**src/rtl/vga_scanout_pkg.sv**
```systemverilog
// Shared 640x480@60 timing constants and control-bundle type for the scanout path and
// graphics_processor.
package vga_scanout_pkg;

  localparam int unsigned HVisible    = 640;
  localparam int unsigned HFrontPorch = 16;
  localparam int unsigned HSyncWidth  = 96;
  localparam int unsigned HBackPorch  = 48;
  localparam int unsigned HTotal      = HVisible + HFrontPorch + HSyncWidth + HBackPorch;

  localparam int unsigned VVisible    = 480;
  localparam int unsigned VFrontPorch = 10;
  localparam int unsigned VSyncWidth  = 2;
  localparam int unsigned VBackPorch  = 33;
  localparam int unsigned VTotal      = VVisible + VFrontPorch + VSyncWidth + VBackPorch;

  localparam int unsigned AddrW  = 19;
  localparam int unsigned ColorW = 12;

  typedef struct packed {
    logic hsync;
    logic vsync;
    logic de;
    logic vblank;
    logic frame_start;
  } vga_ctrl_t;

  localparam vga_ctrl_t CtrlIdle = '{
    hsync:       1'b1,
    vsync:       1'b1,
    de:          1'b0,
    vblank:      1'b0,
    frame_start: 1'b0
  };

endpackage

```
**src/rtl/vga_timing.sv**
```systemverilog
// Free-running h/v raster counters with raw (undelayed) sync, display-enable, vblank and
// frame-start decode. Counters sit at (0,0) while en is low.
module vga_timing
  import vga_scanout_pkg::*;
#(
  parameter int unsigned H_VISIBLE = HVisible,
  parameter int unsigned V_VISIBLE = VVisible
) (
  input  logic      clk,
  input  logic      rst_n,
  input  logic      en,
  output vga_ctrl_t ctrl
);

  // Porch and sync widths are fixed; only the visible area scales.
  localparam int unsigned HTot = H_VISIBLE + HFrontPorch + HSyncWidth + HBackPorch;
  localparam int unsigned VTot = V_VISIBLE + VFrontPorch + VSyncWidth + VBackPorch;
  localparam int unsigned HW   = $clog2(HTot);
  localparam int unsigned VW   = $clog2(VTot);

  localparam logic [HW-1:0] HLast      = HW'(HTot - 1);
  localparam logic [HW-1:0] HVisEnd    = HW'(H_VISIBLE);
  localparam logic [HW-1:0] HSyncStart = HW'(H_VISIBLE + HFrontPorch);
  localparam logic [HW-1:0] HSyncEnd   = HW'(H_VISIBLE + HFrontPorch + HSyncWidth);
  localparam logic [VW-1:0] VLast      = VW'(VTot - 1);
  localparam logic [VW-1:0] VVisEnd    = VW'(V_VISIBLE);
  localparam logic [VW-1:0] VSyncStart = VW'(V_VISIBLE + VFrontPorch);
  localparam logic [VW-1:0] VSyncEnd   = VW'(V_VISIBLE + VFrontPorch + VSyncWidth);

  logic [HW-1:0] h_q, h_d;
  logic [VW-1:0] v_q, v_d;

  always_comb begin
    h_d = h_q + HW'(1);
    v_d = v_q;
    if (h_q == HLast) begin
      h_d = '0;
      v_d = (v_q == VLast) ? '0 : v_q + VW'(1);
    end
    if (!en) begin
      h_d = '0;
      v_d = '0;
    end
  end

  always_ff @(posedge clk) begin
    if (!rst_n) begin
      h_q <= '0;
      v_q <= '0;
    end else begin
      h_q <= h_d;
      v_q <= v_d;
    end
  end

  always_comb begin
    ctrl = CtrlIdle;
    if (en) begin
      ctrl.de          = (h_q < HVisEnd) && (v_q < VVisEnd);
      ctrl.hsync       = !((h_q >= HSyncStart) && (h_q < HSyncEnd));
      ctrl.vsync       = !((v_q >= VSyncStart) && (v_q < VSyncEnd));
      ctrl.vblank      = (v_q >= VVisEnd);
      ctrl.frame_start = (h_q == '0) && (v_q == '0);
    end
  end

endmodule

```
**src/rtl/vga_scanout.sv**
```systemverilog
// VGA scanout: linear VRAM address counter plus a three-stage alignment pipeline so that
// rgb and all control outputs describe the same raster position.
module vga_scanout
  import vga_scanout_pkg::*;
#(
  parameter int unsigned H_VISIBLE = HVisible,
  parameter int unsigned V_VISIBLE = VVisible
) (
  input  logic              clk,
  input  logic              rst_n,
  input  logic              en,
  output logic [AddrW-1:0]  vram_raddr,
  input  logic [ColorW-1:0] vram_rdata,
  output logic [ColorW-1:0] rgb,
  output logic              hsync,
  output logic              vsync,
  output logic              de,
  output logic              vblank,
  output logic              frame_start
);

  localparam logic [AddrW-1:0] AddrLast = AddrW'(H_VISIBLE * V_VISIBLE - 1);

  vga_ctrl_t         ctrl_raw;
  vga_ctrl_t         ctrl_s1_q, ctrl_s2_q, ctrl_s3_q;
  logic [AddrW-1:0]  pix_addr_q, pix_addr_d;
  logic [AddrW-1:0]  raddr_q, raddr_d;
  logic [ColorW-1:0] rgb_q, rgb_d;

  vga_timing #(
    .H_VISIBLE(H_VISIBLE),
    .V_VISIBLE(V_VISIBLE)
  ) u_timing (
    .clk  (clk),
    .rst_n(rst_n),
    .en   (en),
    .ctrl (ctrl_raw)
  );

  // Address advances only on visible pixels, so it wraps to 0 exactly at the frame end
  // and the issued address holds through blanking.
  always_comb begin
    pix_addr_d = pix_addr_q;
    raddr_d    = raddr_q;
    if (ctrl_raw.de) begin
      raddr_d    = pix_addr_q;
      pix_addr_d = (pix_addr_q == AddrLast) ? '0 : pix_addr_q + AddrW'(1);
    end
    rgb_d = ctrl_s2_q.de ? vram_rdata : '0;
  end

  // Disable flushes the pipeline rather than draining it.
  always_ff @(posedge clk) begin
    if (!rst_n || !en) begin
      pix_addr_q <= '0;
      raddr_q    <= '0;
      ctrl_s1_q  <= CtrlIdle;
      ctrl_s2_q  <= CtrlIdle;
      ctrl_s3_q  <= CtrlIdle;
      rgb_q      <= '0;
    end else begin
      pix_addr_q <= pix_addr_d;
      raddr_q    <= raddr_d;
      ctrl_s1_q  <= ctrl_raw;
      ctrl_s2_q  <= ctrl_s1_q;
      ctrl_s3_q  <= ctrl_s2_q;
      rgb_q      <= rgb_d;
    end
  end

  assign vram_raddr  = raddr_q;
  assign rgb         = rgb_q;
  assign hsync       = ctrl_s3_q.hsync;
  assign vsync       = ctrl_s3_q.vsync;
  assign de          = ctrl_s3_q.de;
  assign vblank      = ctrl_s3_q.vblank;
  assign frame_start = ctrl_s3_q.frame_start;

endmodule

```
**config.mk**
```make
export PLATFORM = ihp-sg13g2
export DESIGN_NAME = vga_scanout
export DESIGN_NICKNAME = d
export VERILOG_FILES = /design/src/rtl/vga_scanout_pkg.sv /design/src/rtl/vga_timing.sv /design/src/rtl/vga_scanout.sv
export SDC_FILE = /design/constraint.sdc
export NUM_CORES = 1
export LEC_CHECK = 0
export ABC_AREA = 1
export BUFFER_PORTS_ARGS = -buffer_cell sg13g2_buf_4
export CORE_MARGIN = 24
export CORE_UTILIZATION = 57
export DETAILED_ROUTE_END_ITERATION = 16
export GPL_ROUTABILITY_DRIVEN = 0
export HOLD_SLACK_MARGIN = 0.12
export PLACE_DENSITY_LB_ADDON = 0.25
export SLEW_MARGIN = 20
export SYNTH_ARGS = -nofsm -noshare
export SYNTH_HDL_FRONTEND = slang
export SYNTH_SLANG_ARGS = --single-unit
```
**constraint.sdc**
```tcl
create_clock -name clk -period 1.4 [get_ports clk]
set_clock_uncertainty 0.1 [all_clocks]
set_input_delay 0.28 -clock clk [delete_from_list [all_inputs] [get_ports clk]]
set_output_delay 0.28 -clock clk [all_outputs]
set_load 0.03 [all_outputs]
```
* Word level (Yosys, flattened, before mapping) *
Index checks and enable logic that the tools add are counted.
Widths: inputs -> output; s select.

storage, ports and cells
  bits in registers = 85
  latch bits = 0
  logic and storage cells = 54
  ROM bits = 0
  output and inout bits = 36
  input bits = 15
  memories = 0
  bits in writable memories = 0

operators by class
  eq/ne operators = 3
  $mul = 0
  bitwise operators = 3
  muxes and demuxes = 3
  add/subtract/negate cells = 3
  reduce and logical (&&, ||, !) cells = 15
  order comparisons = 7
  shift-type cells = 0
  div/mod/pow operators = 0

operator list
  kind                   count
  $add 10x1->10 const B  2
  $eq 10x10->1 const B   2
  $ge 10x9->1 const B    2
  $logic_not 10->1       2
  $lt 10x10->1 const B   2
  $lt 10x9->1 const B    2
  $add 19x1->19 const B  1
  $eq 19x19->1 const B   1
  $mux 19                1
  $ge 10x10->1 const B   1
  $mux 10                1
  $logic_and 1x1->1      4
  $logic_not 1->1        4
  $reduce_or 2->1        2
  $mux 3                 1
  $not 1->1              3
  $reduce_or 3->1        1
  $reduce_and 2->1       1
  $logic_or 1x1->1       1

* Longest topological paths before layout *
Gate-level depths: netlist of the first run.

  depth after elaboration = 3
  depth in mapped cells = 11
  mapped depth without buffers = 11

* Modules after synthesis *
A second synthesis of the first run with hierarchy kept.

unflattened totals
  cells, all modules = 392
  area, all modules = 6765.9 µm²

modules (own cells, without submodules)
  module       times used  cells each  area each (µm²)  sequential area each (µm²)
  vga_scanout  1           242         4686.6           3184.3
  vga_timing   1           150         2079.3           979.8

* Least setup slack after synthesis of the first run *
No wires, ideal clock.

  path kind = in2reg
  from = input en
  to = register pix_addr_q[18]
  setup slack = 0.240 ns
  required time = 1.182 ns
  data arrival time = 0.942 ns
  cell stages on the path = 9
  setup time = 0.118 ns
  path buffers = 0
  cell sequence = nand2_1 > nor2b_2 > nand3_1 > nor2b_2 > nand3_1 > nor2b_2 > nor2b_2 > nand2_1 > nor2b_1

on the way
  longest elaborated chain between the ends = 2
  elaborated cells between the ends (all ways) = 3
  classes of those cells = mux (1); reduce/logical (2)

ends and longest elaborated chain
  what                  RTL line           text
  from (decl)           vga_scanout.sv:11  input logic en,
  $logic_not 1->1       -
  $logic_or 1x1->1      vga_scanout.sv:54  if (!rst_n || !en) begin
  to (signal assigned)  vga_scanout.sv:62  pix_addr_q <= pix_addr_d;
  to (decl)             vga_scanout.sv:26  logic [AddrW-1:0] pix_addr_q, pix_addr_d;

Several ways; a longest one is shown, not always the timed one.
A chain may end at the register's enable or synchronous reset.

* Worst setup path in the final report of the first run *
  from = register u_timing.h_q[8]
  to = register pix_addr_q[18]

on the way
  longest elaborated chain between the ends = 3

ends and longest elaborated chain
  what                    RTL line          text
  from (decl)             vga_timing.sv:30  logic [HW-1:0] h_q, h_d;
  from (signal assigned)  vga_timing.sv:48  h_q <= '0;
  from (signal assigned)  vga_timing.sv:51  h_q <= h_d;
  $lt 10x10->1            vga_timing.sv:59  ctrl.de = (h_q < HVisEnd) && (v_q < VVisEnd);
  $logic_and 1x1->1       vga_timing.sv:59
  $mux 3                  vga_timing.sv:58  if (en) begin

Every way passes these cells.

==> results of run 1 <==
==> cell families after synthesis <==
kind of cell	count (synthesis)
AO/OA/AOI/OAI	54
other	1
XOR/XNOR	4
AND/OR/NAND/NOR	183
flip-flops	85
buffers and inverters	66
==> sequential cells by signal (all words and copies together) (netlist names) <==
name / count
pix_addr_q: 19
vram_raddr: 19
rgb: 12
u_timing.h_q: 10
u_timing.v_q: 10
ctrl_s1_q: 5
ctrl_s2_q: 5
de: 1
frame_start: 1
hsync: 1
vblank: 1
vsync: 1
==> tightest hold or removal path: stages <==
cell and delay (ns):
buf_4 0.06, nand2_1 0.05, nor2b_2 0.05, nand2_2 0.06, nor2_1 0.03
==> power by group <==
group	internal (W)	switching, W
clock	0.000884	0.000628
combinational	0.0000840	0.000104
sequential	0.00329	0.00000829
==> worst min-delay path by stage <==
stage / startpoint / endpoint / slack [ns] / cells after the start
floorplan: ctrl_s1_q[0] / ctrl_s2_q[0] / 0.15 / 1
global placement: ctrl_s2_q[0] / frame_start / 0.15 / 1
detailed placement: ctrl_s1_q[0] / ctrl_s2_q[0] / 0.15 / 1
CTS: ctrl_s1_q[2] / ctrl_s2_q[2] / 0.16 / 1
global route: en / ctrl_s1_q[2] / 0.13 / 5
finish: en / ctrl_s1_q[2] / 0.14 / 5
==> metal layers <==
layer   wire length, microns  track usage  vias to the layer above  part of all wire
Metal1                     -            -                     1615                 -
Metal2                  6670        0.192                     1277              0.56
Metal3                  4840        0.101                       72              0.41
Metal4                   368            0                        2             0.031
Metal5                    18            0                        -            0.0015
==> per-stage QoR <==
step / setup TNS (ns) / power [W] / std cells
6_report: 0 / 0.00499 / 580
5_1_grt: -0.0185 / 0.00515 / 580
4_1_cts: 0 / 0.00502 / 579
3_5_place_dp: -0.0523 / 0.00349 / 539
3_3_place_gp: 0 / 0.00348 / 539
2_1_floorplan: 0 / 0.00342 / 477
==> timing repair <==
action,CTS,global route
gates resized for setup,0,3
setup buffers,0,1
hold buffers,12,0
endpoints found under the setup margin,0,12
hold endpoints to repair,12,0
==> layout by cell type (no fill, tap or decap) <==
master         synthesis  final
and3_1                 1      1
nand3_1               13     13
nor4_1                 7      7
tiehi                  1     85
buf_2                  3      4
nand2_2                5      6
xnor2_1                3      3
dfrbpq_1              85     85
nor2_1                39     39
nor3_1                29     29
nor2_2                 8      8
buf_4                  2     53
nor2b_2                4      5
nand2b_1               6      6
nand4_1                2      2
nor3_2                 2      2
and2_2                 0      1
buf_1                  7     17
a21oi_1               34     34
dlygate4sd3_1          0     12
nor2b_1               20     19
inv_2                  3      3
xor2_1                 1      1
o21ai_1               20     20
inv_1                 51     62
buf_8                  0     18
nand2_1               45     44
and4_1                 1      1
==> cell type report <==
cell class                      instances  area (sq um)
Multi-Input combinational cell        241          2140
Inverter                               54           299
Sequential cell                        85          4160
Clock inverter                         11          59.9
Tie cell                               85           617
Fill cell                             469          2650
Clock buffer                           17           392
Timing Repair Buffer                   87          1160
==> summary.txt, run 1 <==
Logic synthesis
  – Compound-Gate Fraction of Synth Area: 0.0730
  – Distinct cells, synth: 26
  – Top post-synthesis cells by count: dfrbpq_1 (85), inv_1 (51), nand2_1 (45), nor2_1 (39), a21oi_1 (34)
  – Mux share of post-synthesis cell area: 0
  – Simple-Gate Fraction of Synth Area: 0.236
  – Top cell type's share of synthesized area: 0.620
  – Post-synthesis sequential area ratio: 0.620
  – Ys flop type: dfrbpq_1
  – Netlist Area Pre-Place: 6710 sq um
  – Count leader, synth: dfrbpq_1
  – Synthesis warning total: 1
  – Count of state elements after synthesis: 85
  – Cell taking the most area after synthesis: dfrbpq_1
  – Synth Area per Inst: 17.1 sq um
  – Largest family of logic cells by synthesized area: simple AND/OR/NAND/NOR gates
  – Synth top area cells: dfrbpq_1 (62%), nand2_1 (4.9%), a21oi_1 (4.6%), nor2_1 (4.2%), inv_1 (4.1%)
  – Cells after Synth: 393
  – XOR/XNOR Fraction of Synth Area: 0.00865

GRT
  – Initial antenna violation count: 0
  – First-pass GRT wire length: 19.1 mm
  – GRT Util Overall: 0.0703
  – Vias in the first global route: 3031
  – Pin count of the biggest net entering global routing: 17
  – Grt total ovfl: 0

Floorplan
  – Die area: 24500 sq um
  – Starting density of the core: 0.585
  – Taps Inserted: 0
  – Die W: 157 microns
  – Die height: 157 microns
  – # rows: 28
  – I/O Pins: 51
  – Core area: 11500 sq um

STA
  – Max Clk Rate: 766 MHz
  – Final worst slack: 0.0951 ns
  – Max-fanout violation count: 1
  – Crit share post-route: 0.932
  – Slew HR: 0.917
  – Worst Hold Slack: 0.139 ns
  – Hold Vio Cnt, Final: 0
  – Final setup fails: 0
  – Final Slew Violations: 0
  – Worst-Margin Slew: 0.209 ns
  – Crit path time final: 1.30 ns

Placed design
  – Detailed placement HPWL: 8.73 mm
  – Input/output buffers: 50
  – Area after DPL: 8160 sq um
  – Place WS: -0.0299 ns

Power and ir drop
  – Pwr/cell area: 565 nW/um^2
  – Leakage power total: 223 nW
  – Worst IR Drop VDD: 4700 uV

Layout
  – Ant. Diodes: 0
  – Nets: 586
  – Layout area overhead: 31.6%
  – Finished Cell Area: 8830 sq um
  – Finished Core Util: 0.769
  – Layout cell share with drive strength beyond 1: 0.172

Setup path
  – Data required, critical path: 1.52 ns
  – Crit-path leading delay family: simple AND/OR/NAND/NOR gates
  – CP Launch Type: flop
  – CP bufs+invs: 1
  – Crit path from: u_timing.h_q[8]
  – Reg2reg start: u_timing.h_q[8]
  – Crit-path cells: nand2_1, nor2b_2, nand3_1, buf_4, nor2b_2, nand3_1, nor2b_2, nor2b_2, nand2_1, nor2b_1
  – Worst R2R End: pix_addr_q[18]
  – Setup CP Type: flop to flop
  – Critical Path End: pix_addr_q[18]
  – Worst path depth: 10
  – CP arrival: 1.42 ns
  – Slowest cell on the critical path: dfrbpq_1
  – Max incr delay on CP: 0.22 ns
  – Critical Path Sink Type: flop
  – R2R Setup Slk: 0.1 ns
  – CP Max Fanout: 5
  – Worst reg2reg path depth: 10
  – Crit path top cell by count: nor2b_2

Clock tree
  – Total CTS buffers: 17
  – CTS root buf: buf_4
  – Worst-path clk slew: 0.03 ns
  – CTS tree: built
  – Clock Latency Late Sink: 0.33 ns
  – H-tree depth: 4
  – Clk sink count: 85
  – Clock Tree Buf Depth: 2

Detailed routing
  – Final WL: 11.9 mm
  – Antenna-violating nets left: 0
  – DR vias/cell: 5.11
  – First-pass iteration count of the detailed router: 4
  – WL per Instance: 20.5 microns
  – DR vias: 2966
  – Drt initial violations: 193
  – DRC viols: 0

Worst hold path
  – Worst hold-check path type: input pin to flop

Outcome
  – Failing checks: max-fanout violations
  – Status: complete, but fails checks

Flow run
  – Max-cap violations: 0
(Power assumes the default switching activity.)
==> run 2: changes to the inputs <==
--- a/config.mk
+++ b/config.mk
@@ -6,10 +6,10 @@
 export NUM_CORES = 1
 export LEC_CHECK = 0
 export ABC_AREA = 1
-export BUFFER_PORTS_ARGS = -buffer_cell sg13g2_buf_4
 export CORE_MARGIN = 24
-export CORE_UTILIZATION = 57
+export CORE_UTILIZATION = 60
 export DETAILED_ROUTE_END_ITERATION = 16
+export DONT_BUFFER_PORTS = 1
 export GPL_ROUTABILITY_DRIVEN = 0
 export HOLD_SLACK_MARGIN = 0.12
 export PLACE_DENSITY_LB_ADDON = 0.25
==> run 2 against run 1 <==
The run still ends with max-fanout violations unresolved. Flip-flop and latch count did not move. Final area fell by 8.3%. Clock-buffer cell count did not move. Wire length fell by 11%. Hold slack improved by 0.022 ns. Cell count fell by 8.6%. Setup slack got worse by 0.017 ns. Via count fell by 6.9%. Clock power barely moved. Sequential power barely moved. Non-clock buffer count fell by 50. Total power fell by 1.0%. Critical path type is now input pin to flop.
==> summary.txt, run 2 (synthesized netlist as in run 1, its figures left out) <==
Power and ir drop
  – Leakage power total: 212 nW (-5.3%)
  – Reg power frac: 0.670 (+0.010)
  – P_sw: 0.000721 W (-2.5%)
  – Pint: 0.00422 W (-0.74%)
  – Power, Total: 0.00494 W (-1.0%)
  – Worst IR Drop VDD: 13700 uV (+190%)
  – Clock share of power: 0.304 (about the same)
  – Pwr/cell area: 610 nW/um^2 (+8.0%)
  – Sw Share: 0.146 (-0.00224)
  – Comb pwr share: 0.026 (-0.012)

Floorplan
  – # rows: 27 (-3.6%)
  – Core area: 10800 sq um (-6.1%)
  – Die height: 154 microns (-1.8%)
  – Die W: 154 microns (-1.8%)
  – Die area: 23600 sq um (-3.5%)
  – Starting density of the core: 0.623 (+0.0382)
  – I/O Pins: 51 (unchanged)
  – Taps Inserted: 0 (unchanged)

GRT
  – Initial antenna violation count: 0 (unchanged)
  – Pin count of the biggest net entering global routing: 17 (unchanged)
  – GRT Util Overall: 0.0642 (-0.00612)
  – Grt total ovfl: 0 (unchanged)
  – Vias in the first global route: 2826 (-6.8%)
  – First-pass GRT wire length: 17.3 mm (-9.5%)

Worst hold path
  – Hold Crit Depth: 1 (-4)
  – Min-delay src: ctrl_s1_q[0]
  – Worst hold-check path type: flop to flop
  – Hold Path Sink: ctrl_s2_q[0]

Detailed routing
  – DR vias: 2761 (-6.9%)
  – DR vias/cell: 5.21 (+1.9%)
  – DRC viols: 0 (unchanged)
  – Antenna-violating nets left: 0 (unchanged)
  – Drt initial violations: 212 (+9.8%)
  – First-pass iteration count of the detailed router: 4 (unchanged)
  – WL per Instance: 19.9 microns (-3.1%)
  – Final WL: 10.5 mm (-11%)

Setup path
  – CP Max Fanout: 5 (unchanged)
  – CP arrival: 1.43 ns (about the same)
  – Setup CP Type: input pin to flop
  – CP Launch Type: input pin
  – Critical Path Sink Type: flop
  – Worst reg2reg path depth: 11 (+1)
  – R2R Setup Slk: 0.12 ns (+0.02 ns)
  – Worst R2R End: pix_addr_q[15]
  – Data required, critical path: 1.50 ns (-0.02 ns)
  – Reg2reg start: pix_addr_q[3]

STA
  – Hold Vio Cnt, Final: 0 (unchanged)
  – Max Clk Rate: 756 MHz (-1.3%)
  – Max-fanout violation count: 1 (unchanged)
  – Worst-Margin Slew: 0.216 ns (+0.00770 ns)
  – Final Slew Violations: 0 (unchanged)
  – Crit path time final: 1.32 ns (+0.0171 ns)
  – Crit share post-route: 0.944 (+0.0122)
  – Slew HR: 0.914 (-0.00307)
  – RSZ-0062 raised after global routing: no
  – Total Neg Setup Slack: 0 ns (unchanged)
  – Final setup fails: 0 (unchanged)

Layout
  – Filler cells: 467 (-0.43%)
  – Most frequent cells in the layout: dfrbpq_1 (85), tiehi (85), inv_1 (62), nand2_1 (43), nor2_1 (39)
  – Register area: 4160 sq um (unchanged)
  – Multi-input gate area: 2140 sq um (about the same)
  – Ant. Diodes: 0 (unchanged)
  – Finished Core Util: 0.752 (-0.0178)
  – Nets: 536 (-8.5%)
  – Layout area overhead: 20.7%
  – Layout cell share with drive strength beyond 1: 0.0887 (-0.0837)

Clock tree
  – CTS tree: built
  – Clock Tree Buf Depth: 2 (unchanged)
  – Clk sink count: 85 (unchanged)
  – Worst-path clk slew: 0.04 ns (about the same)
  – H-tree depth: 4 (unchanged)
  – CTS root buf: buf_4
  – Total CTS buffers: 17 (unchanged)
  – Clock Latency Late Sink: 0.34 ns (about the same)

Flow run
  – Max-cap violations: 0 (unchanged)

Outcome
  – Status: complete, but fails checks
  – Failing checks: max-fanout violations

Placed design
  – Detailed placement HPWL: 8.08 mm (-7.4%)
  – Input/output buffers: 0 (-100%)
-- run 2: cell count changes in the layout (fill, tap and decap cells not counted) --
cell	change
nor2b_1	+1
nand2_1	-1
nand2_2	+1
nor2b_2	-1
buf_8	-1
dlygate4sd3_1	+2
and2_1	+1
buf_4	-51
and2_2	-1
-- run 2: worst max path at each step --
| stage | startpoint | endpoint | slack [ns] | cells past startpoint |
|---|---|---|---|---|
| 3_5_place_dp | en | pix_addr_q[18] | 0.06 | 9 |
| 5_1_grt | pix_addr_q[3] | pix_addr_q[12] | 0.008 | 10 |
| 2_1_floorplan | en | pix_addr_q[18] | 0.24 | 9 |
| 6_report | en | ctrl_s1_q[4] | 0.08 | 5 |
| 4_1_cts | pix_addr_q[3] | pix_addr_q[15] | 0.05 | 10 |
| 3_3_place_gp | pix_addr_q[3] | pix_addr_q[18] | 0.07 | 9 |
-- run 2: routing by layer --
| metal | GRT usage | share of wire | up-vias | wire, microns |
|---|---|---|---|---|
| Metal3 | 0.104 | 0.45 | 49 | 4760 |
| Metal5 | 0 | 0.00019 | - | 2 |
| Metal2 | 0.158 | 0.53 | 1202 | 5580 |
| Metal4 | 0.00153 | 0.019 | 2 | 195 |
| Metal1 | - | - | 1508 | - |
-- run 2: power groups by stage --
stage	clock, W	combinational [W]	sequential, W
after floorplan	0	0.0000788	0.00334
after global placement	0	0.0000971	0.00335
after detailed placement	0	0.0000998	0.00335
after CTS	0.00153	0.000125	0.00331
after global routing	0.00164	0.000145	0.00331
final	0.00150	0.000129	0.00331
-- run 2: through the flow --
step	instances	hold slack, ns	area, sq um	worst slack, ns
finish	530	0.161	8100	0.0780
global placement	487	0.148	7400	0.0669
floorplan	477	0.146	7320	0.240
CTS	529	0.140	8080	0.0507
detailed placement	487	0.152	7400	0.0597
global route	530	0.159	8100	0.00845
-- run 2: area by class of cell --
| cell class | count | share of cell area |
|---|---|---|
| tie cells | 85 | 0.0762 |
| clock inverters | 11 | 0.00739 |
| multi-input cells | 241 | 0.264 |
| inverters | 54 | 0.0370 |
| flip-flops and latches | 85 | 0.514 |
| repair buffers | 37 | 0.0526 |
| clock buffers | 17 | 0.0484 |
-- run 2: what timing repair did --
| action | in CTS | in global routing |
|---|---|---|
| gates resized for setup | 0 | 2 |
| endpoints found under the setup margin | 0 | 10 |
| hold endpoints to repair | 14 | 0 |
| hold buffers | 14 | 0 |
| setup buffers | 0 | 1 |
-- run 2: critical path, cell delays in order --
cell and delay [ns]:
dlygate4sd3_1 0.35, nand2_1 0.14, dlygate4sd3_1 0.45, nor3_1 0.10, nand3_1 0.11
==> run 3: changes to the inputs <==
--- a/config.mk
+++ b/config.mk
@@ -12,7 +12,7 @@
 export DONT_BUFFER_PORTS = 1
 export GPL_ROUTABILITY_DRIVEN = 0
 export HOLD_SLACK_MARGIN = 0.12
-export PLACE_DENSITY_LB_ADDON = 0.25
+export PLACE_DENSITY = 0.8
 export SLEW_MARGIN = 20
 export SYNTH_ARGS = -nofsm -noshare
 export SYNTH_HDL_FRONTEND = slang
==> run 3 against run 2 <==
The flow still finishes with violations (max-fanout violations). Final area about the same. Sequential share of layout area about the same. Flip-flop and latch count unchanged. Setup slack better by 0.015 ns. Maximum frequency up 1.2%. First-iteration DRC count down 27%. Critical endpoint is now pix_addr_q[15]. Largest power group unchanged. Highest routed layer is now Metal4.
==> summary.txt, run 3 (synthesized netlist as in run 1, its figures left out) <==
Outcome
  – Status: complete, but fails checks
  – Failing checks: max-fanout violations

Power and ir drop
  – Pwr/cell area: 609 nW/um^2 (-0.20%)
  – Worst IR Drop VDD: 6920 uV (-49%)
  – Leakage power total: 212 nW (about the same)
  – Power, Total: 0.00494 W (-0.11%)

Layout
  – Finished Cell Area: 8110 sq um (about the same)
  – Layout cell share with drive strength beyond 1: 0.0880 (-0.000664)
  – Most frequent cells in the layout: dfrbpq_1 (85), tiehi (85), inv_1 (62), nand2_1 (43), nor2_1 (38)
  – Ant. Diodes: 0 (unchanged)
  – Finished Core Util: 0.752 (about the same)
  – Filler cells: 453 (-3.0%)
  – Layout area overhead: 20.8% (about the same)
  – Nets: 540 (+0.75%)

Worst hold path
  – Worst hold-check path type: flop to flop
  – Min-delay src: ctrl_s2_q[1]

GRT
  – First-pass GRT wire length: 17.3 mm (-0.42%)
  – Pin count of the biggest net entering global routing: 17 (unchanged)
  – GRT Util Overall: 0.0642 (unchanged)
  – Vias in the first global route: 2798 (-0.99%)
  – Initial antenna violation count: 0 (unchanged)
  – Grt total ovfl: 0 (unchanged)

Floorplan
  – Die W: 154 microns (unchanged)
  – Core area: 10800 sq um (unchanged)
  – Die area: 23600 sq um (unchanged)
  – # rows: 27 (unchanged)
  – Starting density of the core: 0.623 (unchanged)
  – I/O Pins: 51 (unchanged)
  – Die height: 154 microns (unchanged)
  – Taps Inserted: 0 (unchanged)

Setup path
  – Data required, critical path: 1.53 ns (+0.03 ns)
  – CP Launch Type: input pin
  – CP arrival: 1.43 ns (about the same)
  – Reg2reg start: u_timing.v_q[6]
  – Setup CP Type: input pin to flop
  – Worst R2R End: pix_addr_q[15]
  – Critical Path Sink Type: flop
  – Worst reg2reg path depth: 11 (unchanged)
  – Critical Path End: pix_addr_q[15]
  – CP Max Fanout: 3 (-2)
  – Crit path from: en
  – R2R Setup Slk: 0.12 ns (about the same)

STA
  – Crit path time final: 1.31 ns (-0.0154 ns)
  – Final worst slack: 0.0934 ns (+0.0154 ns)
  – Worst-Margin Slew: 0.206 ns (-0.0104 ns)
  – Hold Vio Cnt, Final: 0 (unchanged)
  – Slew HR: 0.918 (+0.00414)
  – Max Clk Rate: 765 MHz (+1.2%)
  – Final setup fails: 0 (unchanged)
  – Crit share post-route: 0.933 (-0.0110)
  – Worst Hold Slack: 0.159 ns (-0.00191 ns)
  – Max-fanout violation count: 1 (unchanged)
  – Final Slew Violations: 0 (unchanged)

Placed design
  – Place WS: 0.0120 ns (-0.0477 ns)
  – Input/output buffers: 0 (unchanged)
  – Area after DPL: 7400 sq um (about the same)
  – Detailed placement HPWL: 8.10 mm (+0.21%)

Clock tree
  – CTS root buf: buf_4
  – Clk sink count: 85 (unchanged)
  – Worst-path clk slew: 0.03 ns (about the same)
  – Total CTS buffers: 17 (unchanged)
  – CTS tree: built
  – Clock Tree Buf Depth: 2 (unchanged)
  – H-tree depth: 4 (unchanged)
  – Clock Latency Late Sink: 0.34 ns (about the same)

Detailed routing
  – First-pass iteration count of the detailed router: 4 (unchanged)
  – DR vias/cell: 5.26 (+1.0%)
  – DRC viols: 0 (unchanged)
  – Final WL: 10.6 mm (+0.99%)
  – Drt initial violations: 155 (-27%)
  – Antenna-violating nets left: 0 (unchanged)
  – WL per Instance: 19.9 microns (+0.23%)
  – DR vias: 2810 (+1.8%)

Flow run
  – Max-cap violations: 0 (unchanged)
## run 3: changes by cell type in the layout (fill, tap and decap cells not counted), sizes merged
cell and change:
buf +5, dlygate4sd3 -1
## run 3: power by group
group | internal (W) | switching, W
combinational | 0.0000487 | 0.0000787
sequential | 0.00329 | 0.0000241
clock | 0.000885 | 0.000616
total | 0.00422 | 0.000718
## run 3: stage by stage
stage | TNS (ns) | std cells
finish | 0 | 534
global route | -0.00554 | 534
CTS | 0 | 530
detailed placement | 0 | 490
global placement | 0 | 490
floorplan | 0 | 477
## run 3: per-layer routing
layer | part of all wire | GRT usage | wire length, microns
Metal2 | 0.56 | 0.172 | 5950
Metal4 | 0.031 | 0.00115 | 335
Metal5 | 0 | 0 | 0
Metal3 | 0.41 | 0.0933 | 4350
## run 3: worst min-delay path by stage
stage	to	cells past startpoint
final	vblank	1
after global routing	vblank	1
after CTS	u_timing.v_q[0]	4
after detailed placement	ctrl_s2_q[2]	1
after global placement	ctrl_s2_q[0]	1
after floorplan	ctrl_s2_q[0]	1
## run 3: final cells by class
| cell class | instances | area [sq um] | share of cell area |
|---|---|---|---|
| tie cells | 85 | 617 | 0.0761 |
| multi-input cells | 241 | 2150 | 0.265 |
| flip-flops and latches | 85 | 4160 | 0.514 |
| clock inverters | 11 | 59.9 | 0.00739 |
| repair buffers | 41 | 428 | 0.0528 |
| inverters | 54 | 299 | 0.0369 |
| clock buffers | 17 | 392 | 0.0483 |
## run 3: critical path: stages
cell and delay [ns]:
dlygate4sd3_1 0.35, nand2_1 0.07, nor2b_2 0.09, nand3_1 0.10, buf_4 0.10, nor2b_2 0.06
nand3_1 0.16, nor2b_2 0.10, nor2b_2 0.05, inv_2 0.03, nor2_1 0.04
## run 3: what timing repair did
item	in CTS	in global routing
resized for setup	0	5
setup buffers	0	3
hold buffers	12	1
endpoints found under the hold margin	12	1
setup endpoints to repair	0	20
